--- src/rtl/cpu_exec_pkg.sv ---
// Shared encodings for the execution core: opcodes, ALU operation codes,
// the halt instruction byte and the decoded control word.
package cpu_exec_pkg;

  localparam int DATA_W = 8;

  // Instruction opcodes (instr[7:4])
  localparam logic [3:0] OP_NOP  = 4'h0;
  localparam logic [3:0] OP_ADD  = 4'h1;
  localparam logic [3:0] OP_SUB  = 4'h2;
  localparam logic [3:0] OP_AND  = 4'h3;
  localparam logic [3:0] OP_OR   = 4'h4;
  localparam logic [3:0] OP_XOR  = 4'h5;
  localparam logic [3:0] OP_NOT  = 4'h6;
  localparam logic [3:0] OP_SHL  = 4'h7;
  localparam logic [3:0] OP_SHR  = 4'h8;
  localparam logic [3:0] OP_MOV  = 4'h9;
  localparam logic [3:0] OP_LDI  = 4'hA;
  localparam logic [3:0] OP_ADDI = 4'hB;
  localparam logic [3:0] OP_LD   = 4'hC;
  localparam logic [3:0] OP_ST   = 4'hD;
  localparam logic [3:0] OP_INC  = 4'hE;
  localparam logic [3:0] OP_HLT  = 4'hF;

  // ALU operation codes
  localparam logic [3:0] ALU_ADD    = 4'h0;
  localparam logic [3:0] ALU_SUB    = 4'h1;
  localparam logic [3:0] ALU_AND    = 4'h2;
  localparam logic [3:0] ALU_OR     = 4'h3;
  localparam logic [3:0] ALU_XOR    = 4'h4;
  localparam logic [3:0] ALU_NOT    = 4'h5;
  localparam logic [3:0] ALU_SHL    = 4'h6;
  localparam logic [3:0] ALU_SHR    = 4'h7;
  localparam logic [3:0] ALU_PASS_A = 4'h8;
  localparam logic [3:0] ALU_PASS_B = 4'h9;
  localparam logic [3:0] ALU_INC    = 4'hA;

  // Only this exact byte halts; other F-prefixed bytes decode to nothing
  localparam logic [7:0] HLT_INSTR = 8'hF0;

  // Decoded control word
  typedef struct packed {
    logic       reg_write;
    logic       mem_write;
    logic       mem_read;
    logic       use_imm;
    logic       is_two_byte;
    logic       halt;
    logic [3:0] alu_op;
  } ctrl_t;

endpackage

--- src/rtl/cpu_exec_core_if.sv ---
// Instruction/operand/result bundle between the fetch/register side and the
// execution core. The core uses the slave view; the driver uses master.
interface cpu_exec_core_if;
  import cpu_exec_pkg::*;

  logic [DATA_W-1:0] instr;
  logic [DATA_W-1:0] next_byte;
  logic [DATA_W-1:0] read_data1;
  logic [DATA_W-1:0] read_data2;
  logic [1:0]        reg_dst;
  logic [1:0]        reg_src;
  logic [3:0]        alu_op;
  logic              reg_write;
  logic              mem_write;
  logic              mem_read;
  logic              use_imm;
  logic              is_two_byte;
  logic              halt;
  logic [DATA_W-1:0] alu_result;
  logic [DATA_W-1:0] mem_data;
  logic [DATA_W-1:0] write_back_data;

  modport master (
    output instr, next_byte, read_data1, read_data2,
    input  reg_dst, reg_src, alu_op, reg_write, mem_write, mem_read,
           use_imm, is_two_byte, halt, alu_result, mem_data, write_back_data
  );

  modport slave (
    input  instr, next_byte, read_data1, read_data2,
    output reg_dst, reg_src, alu_op, reg_write, mem_write, mem_read,
           use_imm, is_two_byte, halt, alu_result, mem_data, write_back_data
  );

endinterface

--- src/rtl/exec_alu.sv ---
// Combinational 8-bit ALU; all arithmetic wraps modulo 256, no flags.
// Undefined operation codes produce zero.
module exec_alu
  import cpu_exec_pkg::*;
(
  input  logic [3:0]        op,
  input  logic [DATA_W-1:0] a,
  input  logic [DATA_W-1:0] b,
  output logic [DATA_W-1:0] y
);

  // Select the result for the requested operation
  always_comb begin
    y = '0;
    case (op)
      ALU_ADD:    y = a + b;
      ALU_SUB:    y = a - b;
      ALU_AND:    y = a & b;
      ALU_OR:     y = a | b;
      ALU_XOR:    y = a ^ b;
      ALU_NOT:    y = ~a;
      ALU_SHL:    y = {a[DATA_W-2:0], 1'b0};
      ALU_SHR:    y = {1'b0, a[DATA_W-1:1]};
      ALU_PASS_A: y = a;
      ALU_PASS_B: y = b;
      ALU_INC:    y = a + 8'd1;
      default:    y = '0;
    endcase
  end

endmodule

--- src/rtl/cpu_exec_core.sv ---
// Single-cycle execute stage: combinational decode of the instruction byte,
// the ALU, and a small data memory with combinational read and clocked write.
// Reset (active-low, asynchronous) clears the whole memory and holds it clear.
module cpu_exec_core
  import cpu_exec_pkg::*;
#(
  parameter int MEM_DEPTH = 256
) (
  input  logic           clk,
  input  logic           rst,
  cpu_exec_core_if.slave bus
);

  localparam int AW = (MEM_DEPTH > 1) ? $clog2(MEM_DEPTH) : 1;

  ctrl_t             ctrl;
  logic [DATA_W-1:0] alu_b;
  logic [DATA_W-1:0] alu_y;
  logic [AW-1:0]     addr;
  logic              in_range;
  logic [DATA_W-1:0] mem_q [MEM_DEPTH];
  logic [DATA_W-1:0] mem_d [MEM_DEPTH];
  logic [DATA_W-1:0] rd_data;

  // Decode the opcode nibble into the control word; unlisted strobes stay 0
  always_comb begin
    ctrl = '0;
    case (bus.instr[7:4])
      OP_NOP:  ctrl = '0;
      OP_ADD:  begin ctrl.reg_write = 1'b1; ctrl.alu_op = ALU_ADD;    end
      OP_SUB:  begin ctrl.reg_write = 1'b1; ctrl.alu_op = ALU_SUB;    end
      OP_AND:  begin ctrl.reg_write = 1'b1; ctrl.alu_op = ALU_AND;    end
      OP_OR:   begin ctrl.reg_write = 1'b1; ctrl.alu_op = ALU_OR;     end
      OP_XOR:  begin ctrl.reg_write = 1'b1; ctrl.alu_op = ALU_XOR;    end
      OP_NOT:  begin ctrl.reg_write = 1'b1; ctrl.alu_op = ALU_NOT;    end
      OP_SHL:  begin ctrl.reg_write = 1'b1; ctrl.alu_op = ALU_SHL;    end
      OP_SHR:  begin ctrl.reg_write = 1'b1; ctrl.alu_op = ALU_SHR;    end
      OP_MOV:  begin ctrl.reg_write = 1'b1; ctrl.alu_op = ALU_PASS_B; end
      OP_LDI: begin
        ctrl.reg_write   = 1'b1;
        ctrl.use_imm     = 1'b1;
        ctrl.is_two_byte = 1'b1;
        ctrl.alu_op      = ALU_PASS_B;
      end
      OP_ADDI: begin
        ctrl.reg_write   = 1'b1;
        ctrl.use_imm     = 1'b1;
        ctrl.is_two_byte = 1'b1;
        ctrl.alu_op      = ALU_ADD;
      end
      // Address comes from Rs through operand B
      OP_LD: begin
        ctrl.reg_write = 1'b1;
        ctrl.mem_read  = 1'b1;
        ctrl.alu_op    = ALU_PASS_B;
      end
      // Address comes from Rd through operand A; data is Rs
      OP_ST: begin
        ctrl.mem_write = 1'b1;
        ctrl.alu_op    = ALU_PASS_A;
      end
      OP_INC:  begin ctrl.reg_write = 1'b1; ctrl.alu_op = ALU_INC;    end
      OP_HLT:  ctrl.halt = (bus.instr == HLT_INSTR);
      default: ctrl = '0;
    endcase
  end

  // Operand B is the immediate byte for two-byte instructions
  always_comb begin
    alu_b = ctrl.use_imm ? bus.next_byte : bus.read_data2;
  end

  exec_alu u_alu (
    .op (ctrl.alu_op),
    .a  (bus.read_data1),
    .b  (alu_b),
    .y  (alu_y)
  );

  // Address decode; addresses beyond a reduced memory neither read nor write
  always_comb begin
    addr     = AW'(alu_y);
    in_range = (32'(alu_y) < 32'(MEM_DEPTH));
  end

  // Next memory image: one word replaced by store data on a store
  always_comb begin
    mem_d = mem_q;
    if (ctrl.mem_write && in_range) begin
      mem_d[addr] = bus.read_data2;
    end
  end

  // Memory state; reset clears every word and blocks writes while held low
  always_ff @(posedge clk or negedge rst) begin
    if (!rst) begin
      for (int i = 0; i < MEM_DEPTH; i++) begin
        mem_q[i] <= '0;
      end
    end else begin
      mem_q <= mem_d;
    end
  end

  // Combinational read sees the pre-edge contents, so a same-cycle write
  // only becomes visible on the following cycle
  always_comb begin
    rd_data = '0;
    if (ctrl.mem_read && in_range) begin
      rd_data = mem_q[addr];
    end
  end

  // Drive the result bundle
  always_comb begin
    bus.reg_dst         = bus.instr[3:2];
    bus.reg_src         = bus.instr[1:0];
    bus.alu_op          = ctrl.alu_op;
    bus.reg_write       = ctrl.reg_write;
    bus.mem_write       = ctrl.mem_write;
    bus.mem_read        = ctrl.mem_read;
    bus.use_imm         = ctrl.use_imm;
    bus.is_two_byte     = ctrl.is_two_byte;
    bus.halt            = ctrl.halt;
    bus.alu_result      = alu_y;
    bus.mem_data        = rd_data;
    bus.write_back_data = ctrl.mem_read ? rd_data : alu_y;
  end

endmodule

--- src/flat_wrapper.sv ---
// flat-port wrapper written by rule: the top's interface ports become plain ports
module cpu_exec_core_flat import cpu_exec_pkg::*;
#(
  parameter int MEM_DEPTH = 256
)
  (clk, rst, bus_instr, bus_next_byte, bus_read_data1, bus_read_data2, bus_reg_dst, bus_reg_src, bus_alu_op, bus_reg_write, bus_mem_write, bus_mem_read, bus_use_imm, bus_is_two_byte, bus_halt, bus_alu_result, bus_mem_data, bus_write_back_data);
  cpu_exec_core_if bus_i ();
  input  logic clk;
  input  logic rst;
  input wire logic [$bits(bus_i.instr)-1:0] bus_instr;
  input wire logic [$bits(bus_i.next_byte)-1:0] bus_next_byte;
  input wire logic [$bits(bus_i.read_data1)-1:0] bus_read_data1;
  input wire logic [$bits(bus_i.read_data2)-1:0] bus_read_data2;
  output wire logic [$bits(bus_i.reg_dst)-1:0] bus_reg_dst;
  output wire logic [$bits(bus_i.reg_src)-1:0] bus_reg_src;
  output wire logic [$bits(bus_i.alu_op)-1:0] bus_alu_op;
  output wire logic [$bits(bus_i.reg_write)-1:0] bus_reg_write;
  output wire logic [$bits(bus_i.mem_write)-1:0] bus_mem_write;
  output wire logic [$bits(bus_i.mem_read)-1:0] bus_mem_read;
  output wire logic [$bits(bus_i.use_imm)-1:0] bus_use_imm;
  output wire logic [$bits(bus_i.is_two_byte)-1:0] bus_is_two_byte;
  output wire logic [$bits(bus_i.halt)-1:0] bus_halt;
  output wire logic [$bits(bus_i.alu_result)-1:0] bus_alu_result;
  output wire logic [$bits(bus_i.mem_data)-1:0] bus_mem_data;
  output wire logic [$bits(bus_i.write_back_data)-1:0] bus_write_back_data;
  assign bus_i.instr = bus_instr;
  assign bus_i.next_byte = bus_next_byte;
  assign bus_i.read_data1 = bus_read_data1;
  assign bus_i.read_data2 = bus_read_data2;
  assign bus_reg_dst = bus_i.reg_dst;
  assign bus_reg_src = bus_i.reg_src;
  assign bus_alu_op = bus_i.alu_op;
  assign bus_reg_write = bus_i.reg_write;
  assign bus_mem_write = bus_i.mem_write;
  assign bus_mem_read = bus_i.mem_read;
  assign bus_use_imm = bus_i.use_imm;
  assign bus_is_two_byte = bus_i.is_two_byte;
  assign bus_halt = bus_i.halt;
  assign bus_alu_result = bus_i.alu_result;
  assign bus_mem_data = bus_i.mem_data;
  assign bus_write_back_data = bus_i.write_back_data;
  cpu_exec_core #(.MEM_DEPTH(MEM_DEPTH)) u_core (.clk(clk), .rst(rst), .bus(bus_i));
endmodule
--- config.mk ---
export PLATFORM = asap7
export DESIGN_NAME = cpu_exec_core_flat
export DESIGN_NICKNAME = d
export VERILOG_FILES = /design/src/rtl/cpu_exec_pkg.sv /design/src/rtl/cpu_exec_core_if.sv /design/src/rtl/exec_alu.sv /design/src/rtl/cpu_exec_core.sv /design/src/flat_wrapper.sv
export SDC_FILE = /design/constraint.sdc
export NUM_CORES = 2
export LEC_CHECK = 0
export ABC_AREA = 1
export BUFFER_PORTS_ARGS = -buffer_cell BUFx2_ASAP7_75t_R
export CAP_MARGIN = 10
export CORE_MARGIN = 1
export CORE_UTILIZATION = 55
export CORNER = BC
export DETAILED_ROUTE_END_ITERATION = 10
export PLACE_DENSITY = 0.73
export RECOVER_POWER = 100
export SLEW_MARGIN = 40
export SYNTH_ARGS = -nofsm -noshare
export SYNTH_HDL_FRONTEND = slang
export SYNTH_HIERARCHICAL = 1
export SYNTH_MINIMUM_KEEP_SIZE = 0
export SYNTH_SLANG_ARGS = --single-unit
--- constraint.sdc ---
# times in ps, capacitances in fF
create_clock -name clk -period 560 [get_ports clk]
set_input_delay 0 -clock clk [delete_from_list [all_inputs] [get_ports clk]]
set_output_delay 0 -clock clk [all_outputs]
set_load 2 [all_outputs]
-- Word-level counts from Yosys, hierarchy flattened
Cells that the tools add are included.
- add/sub/neg operators: 3
- $lt $le $gt $ge: 2
- eq/ne operators: 26
- mux-type cells: 16
- bitwise logic cells: 5
- reduce and logical (&&, ||, !) cells: 5
- operators by type and width (operator ; number):
    $bwmux 2048 ; 1
    $pmux 8 s11 ; 1
    $bmux 8 s8 ; 1
    $demux 8 s8 ; 1
    $mux 8 ; 6
    $eq 4x4->1 const B ; 11
    $pmux 4 s10 ; 1
    $eq 4x3->1 const B ; 8
    $eq 4x2->1 const B ; 4
    $reduce_or 13->1 ; 1
    $ge 9x9->1 const B ; 1
    $lt 9x1->1 const B ; 1
    $not 8->9 ; 1
    $add 8x1->8 const B ; 1
    $add 8x8->8 ; 1
    $and 8x8->8 ; 1
    $eq 4x1->1 const B ; 2
    $eq 8x8->1 const B ; 1
    $not 8->8 ; 1
    $or 8x8->8 ; 1
    $sub 8x8->8 ; 1
    $xor 8x8->8 ; 1
    $logic_not 4->1 ; 1
    $mux 1 ; 4
    4 further kinds ; 4
- register bits after elaboration: 2048
- input bits: 34
- output and inout bits: 38
- word-level logic and storage cells: 313

-- Longest topological paths before layout
- word-level depth: 12
- mapped depth: 29
- depth with buffers taken out: 26

-- Modules after synthesis
The synthesis kept the hierarchy.
- by module, submodules not included (module ; instances ; cells an instance ; area each (um^2) ; sequential area each (um^2)):
    cpu_exec_core ; 1 ; 13743 ; 1751.656 ; 776.356
    exec_alu ; 1 ; 217 ; 22.060 ; 0.000

-- Worst setup path after synthesis
Ideal clock, no wire load.
- path type: in2reg
- from: in bus_instr[6]
- to: reg u_core/mem_q[1512] in the netlist's numbering
- library setup time: 14.8 ps
- data arrival time: 447.2 ps
- data required time: 545.2 ps
- path slack: 98.0 ps
- cell stages on the path: 26
- path buffers: 4
- cell sequence: BUFx2 -> INVx1 -> NAND2x1 -> NOR2x1 -> INVx1 -> OA211x2 -> INVx1 -> NOR2x1 -> NAND2x2 -> NAND2x1 -> AND2x2 -> FAx1 -> INVx1 -> NAND3x1 -> AOI21x1 -> AOI21x1 -> OAI21x1 -> OAI21x1 -> INVx1 -> NOR2x1 -> BUFx2 -> AND2x2 -> BUFx2 -> BUFx2 -> AND3x1 -> AO21x1
- elaborated cells between the ends (all ways): 43
- those cells by class: add/sub: 2; order compare: 2; eq/ne: 23; mux: 8; bitwise: 4; reduce/logical: 4
- RTL lines (element ; RTL line ; source):
    from (decl) ; flat_wrapper.sv:10 ; input wire logic [$bits(bus_i.instr)-1:0] bus_instr;
    $eq 4x4->1 ; cpu_exec_core.sv:28 ; case (bus.instr[7:4])
    $reduce_or 3->1 (no source line) ; -- ;
    $pmux 4 s10 (*) ; cpu_exec_core.sv:28 ;
    via bus_alu_op[3] ; flat_wrapper.sv:16 ; output wire logic [$bits(bus_i.alu_op)-1:0] bus_alu_op;
    $eq 4x4->1 (tied with other cells) ; exec_alu.sv:15 ; case (op)
    $pmux 8 s11 (*) ; exec_alu.sv:15 ;
    via bus_alu_result[6] ; flat_wrapper.sv:23 ; output wire logic [$bits(bus_i.alu_result)-1:0] bus_alu_result;
    $not 8->9 (not written as such) (*) ; cpu_exec_core.sv:90 ; mem_d[addr] = bus.read_data2;
    $ge 9x9->1 (not written as such) / $lt 9x1->1 (equally long branches) ; cpu_exec_core.sv:90 ;
    $logic_and 1x1->1 (not written as such) ; cpu_exec_core.sv:90 ;
    $mux 8 (not written as such) ; cpu_exec_core.sv:90 ;
    $demux 8 s8 (*) ; cpu_exec_core.sv:90 ;
    $bwmux 2048 (*) ; cpu_exec_core.sv:90 ;
    to (signal assigned) ; cpu_exec_core.sv:101 ; mem_q <= mem_d;
    to (decl) ; cpu_exec_core.sv:21 ; logic [DATA_W-1:0] mem_q [MEM_DEPTH];
The timed path passes the listed nets; every way through them passes the cells marked *.
A chain may end at the register's enable or synchronous reset.

-- Worst setup path after layout
- from: in bus_instr[4]
- to: out bus_write_back_data[1]
- word-level cells in the longest chain between the ends: 12
- elaborated cells between the ends (all ways): 42
- those cells by class: add/sub: 2; eq/ne: 23; mux: 10; bitwise: 4; reduce/logical: 3
- RTL lines (element ; RTL line ; source):
    $eq 4x4->1 ; cpu_exec_core.sv:28 ;
    $reduce_or 2->1 (no source line) ; -- ;
    $mux 2 ; cpu_exec_core.sv:28 ;
    $mux 8 ; cpu_exec_core.sv:70 ; alu_b = ctrl.use_imm ? bus.next_byte : bus.read_data2;
    $sub 8x8->8 (tied with other cells) ; exec_alu.sv:17 ; ALU_SUB: y = a - b;
    $pmux 8 s11 ; exec_alu.sv:15 ;
    $not 8->9 (not written as such) ; cpu_exec_core.sv:110 ; rd_data = mem_q[addr];
    $bmux 8 s8 ; cpu_exec_core.sv:110 ;
    $mux 8 (not written as such) (2 in series) ; cpu_exec_core.sv:110 ;
    $mux 8 ; cpu_exec_core.sv:109 ; if (ctrl.mem_read && in_range) begin
    $mux 8 (*) ; cpu_exec_core.sv:127 ; bus.write_back_data = ctrl.mem_read ? rd_data : alu_y;
    to (decl) ; flat_wrapper.sv:25 ; output wire logic [$bits(bus_i.write_back_data)-1:0] bus_write_back_data;
Mark *: on every way between the ends. The rest lies on a longest branch, timed or not. The select of a mux whose other input is x is not followed.

==> impl_metrics.py <==
metrics = {
    "outcome": {
        "run_status": "complete, but fails checks",
        "failed_checks": "slew limit, setup timing",
    },
    "setup_path": {
        "reg2reg_slack_ps": 465,
        "setup.worst_path.end": "bus_write_back_data[1]",
        "arrival_ps": 577,
        "rr_endpoint": "u_core/mem_q[5]$_DFFE_PN0P_",
        "end_kind": "output port",
        "reg2reg_from": "u_core/mem_q[5]$_DFFE_PN0P_",
        "crit_path_start_kind": "input pin",
        "worst_ep_required_time_ps": 560,
        "critPathLaunch": "bus_instr[4]",
        "path_max_fanout": 45,
        "ff2ff_path_depth": 2,
        "crit_type": "input pin to output port",
    },
    "die": {
        "start_util_pct": 55.12,
        "core_sq_um": 3218,
        "ioPinCount": 72,
        "die_h_microns": 58.79,
        "dieArea_sq_um": 3456,
        "die_width_microns": 58.79,
        "rows": 210,
    },
    "place": {
        "dp_slack_ps": -2.395,
        "globalplace.congestion": 0.6045,
        "dp_hpwl_mm": 29.49,
        "port_buffers": 71,
    },
    "clock_tree": {
        "cts_tree": "done",
        "clockBufferDepth": 4,
        "cts_buffers": 111,
        "cts_root_buffer": "BUFx16f",
        "cts_sinks": 2048,
        "htreeDepth": 3,
        "clkTransAtPathRegs_ps": 14,
        "worstSkewPairLatency_ps": 99,
    },
    "global_route": {
        "grt_max_degree": 120,
        "grt_pass1_wl_mm": 65.89,
        "overflow": 0,
        "grt_pass1_vias": 109372,
        "grtUsageTotal_pct": 15.03,
    },
    "synth": {
        "synth_sequential_area_ratio_pct": 43.77,
        "synth-seq-cells": 2048,
        "synth_ff_type": "DFFASRHQNx1",
        "async_reset_ff_share_pct": 100.0,
        "syn_inst": 13960,
        "syn_area_sq_um": 1774,
        "yosys_warnings": 34,
        "avgSynthCellArea_sq_um": 0.1271,
        "yosysUniqueCellTypes": 42,
    },
    "routing": {
        "first_pass_iters": 5,
        "drtIter0Drc": 3604,
        "post-route-drc-count": 0,
        "top_layer": "M6",
        "dr_wl_m3_mm": 22.10,
        "m4WireLength_mm": 7.393,
        "wirelength_mm": 44.82,
        "ant_nets": 0,
        "wl_m2_mm": 14.67,
        "via_per_inst": 7.964,
        "detail_route.wl_per_cell_microns": 2.724,
        "vias": 131025,
    },
    "sta": {
        "layout_min_cycle_time_ps": 576.6,
        "hold_viol_final": 0,
        "setup_viol": 12,
        "setup_slack_ps": -16.60,
        "maxSlewViolCount": 45,
        "fmax_mhz": 1734,
        "max_slew_margin_pct": -5.694,
        "fin_hold_ws_ps": 4.834,
        "timing.final.crit_share_pct": 103.0,
        "skew_ps": 0,
        "worst_slew_pin_slew_ps": 338.2,
    },
    "cells_and_area": {
        "antenna_cells": 0,
        "reg.largest.list": "u_core/mem_q x2048",
        "synthToLayoutAreaGrowth_pct": 8.768,
        "largest_reg_flops": 2048,
        "drive_gt1_share_pct": 7.041,
        "num-nets-final": 15768,
        "regMostFlops": "u_core/mem_q",
    },
    "power_and_ir_drop": {
        "worst_ir_drop_vdd_uv": 4458,
        "total_power_mw": 11.80,
        "power_density_nw_per_um2": 6115,
        "cellLeakagePower_nw": 1031,
    },
    "run": {
        "maxCapViolCount": 0,
    },
    "min_path": {
        "hp-class": "input pin to flip-flop",
        "min_from": "bus_read_data2[6]",
    },
}
[per-layer routing]
layer / track usage (%) / vias to the layer above
M2: 38.13 / 72963
M5: 1.568 / 2
M1: - / 46123
M6: 0 / 0
M3: 30.51 / 11471
M4: 3.681 / 466
M7: 0 / -
[layout by cell type, fill, tap and decap left out, types with 41 or more instances in the layout]
master | Yosys | layout
NAND2x1 | 2763 | 2734
INVx1 | 2071 | 2069
DFFASRHQNx1 | 2048 | 2048
TIEHIx1 | 1 | 2048
AO21x1 | 2046 | 2046
AND3x1 | 2050 | 2045
AOI21x1 | 925 | 925
OAI21x1 | 710 | 710
BUFx3 | 213 | 314
BUFx2 | 815 | 255
BUFx6f | 44 | 181
BUFx24 | 0 | 106
NAND2x2 | 12 | 41
[final cells by class]
| type | instances | area (sq um) |
|---|---|---|
| flip-flops and latches | 2048 | 776.4 |
| clock inverters | 40 | 4.418 |
| repair buffers | 752 | 76.41 |
| clock buffers | 161 | 56.09 |
| well taps | 632 | 18.43 |
| repair inverters | 2 | 0.2333 |
| inverters | 2081 | 91.69 |
| tie cells | 2048 | 89.58 |
| fillers | 17387 | 1289 |
| multi-input cells | 8689 | 816.0 |
[how the worst min path moves through the flow]
| stage | to | slack, ps | depth (start not counted) |
|---|---|---|---|
| floorplan | u_core/mem_q[0]$_DFFE_PN0P_ | -17 | 0 |
| global placement | u_core/mem_q[278]$_DFFE_PN0P_ | 24 | 1 |
| detailed placement | u_core/mem_q[278]$_DFFE_PN0P_ | 24 | 1 |
| CTS | u_core/mem_q[2024]$_DFFE_PN0P_ | 0.4 | 8 |
| global route | u_core/mem_q[1958]$_DFFE_PN0P_ | 0.2 | 9 |
| finish | u_core/mem_q[1958]$_DFFE_PN0P_ | 5 | 9 |
[synthesized netlist by cell type, drive strengths merged (2+ instances only)]
library cell	n	share of area (%)
XOR2	6	0.056
AO32	7	0.046
NAND2	2775	14
AO21	2046	10
NAND3	7	0.063
OAI22	9	0.074
AOI21	925	6.1
OA21	40	0.23
BUF	1141	5.2
AOI22	8	0.066
OAI21	710	4.7
AND2	32	0.16
OR4	13	0.075
AO221	3	0.025
AND3	2051	10
OA211	2	0.013
NOR2	46	0.27
INV	2081	5.1
DFFASRHQN	2048	44
AO22	2	0.015
[through the flow]
step	area, sq um	util, %	instances	setup TNS, ps
CTS	1928	59.93	16417	0
global route	1929	59.95	16453	-166.5
detailed placement	1863	57.89	16150	-2.395
finish	1929	59.95	16453	-108.7
floorplan	1863	-	16007	0
global placement	1862	57.86	16147	0
[report_power, final]
group	switching [mW]	leakage (nW)	internal, mW	total (mW)
Clock	2.07	60.2	3.04	5.11
Sequential	0.0484	204	3.32	3.37
Combinational	2.59	766	0.725	3.31
[cell families after synthesis]
group	after synthesis	share of synthesized area [%]
other	1	0.002466
buffers and inverters	3222	10.39
AOI/OAI and AO/OA	3753	21.32
and+or+nand+nor	4928	24.44
xor gates and xnor gates	7	0.06494
DFF	2048	43.77
adders and majority gates	1	0.01151
[critical path: stages]
cell and delay (ps):
BUFx2 10, BUFx2 20, INVx1 15, AO22x1 23, XOR2x2 36, INVx4 13, NOR2x2 14, NAND2x2 13
NAND2x1 19, AND2x2 20, FAx1 32, OAI22x1 12, OR4x2 30, BUFx6f 16, BUFx3 28, BUFx6f 25
AOI21x1 36, OAI21x1 12, NAND2x1 18, OAI21x1 14, NAND2x1 16, OAI21x1 11, NAND2x1 17, OAI21x1 15
NAND2x1 12, BUFx2 16
[what timing repair did]
action / CTS / global route
pin swaps: 0 / 20
hold buffers: 65 / 3
setup buffers: 0 / 13
setup endpoints to repair: 1 / 16
hold endpoints to repair: 2028 / 24
cloned: 1 / 2
Note: power is estimated with default switching activity, not from simulation.
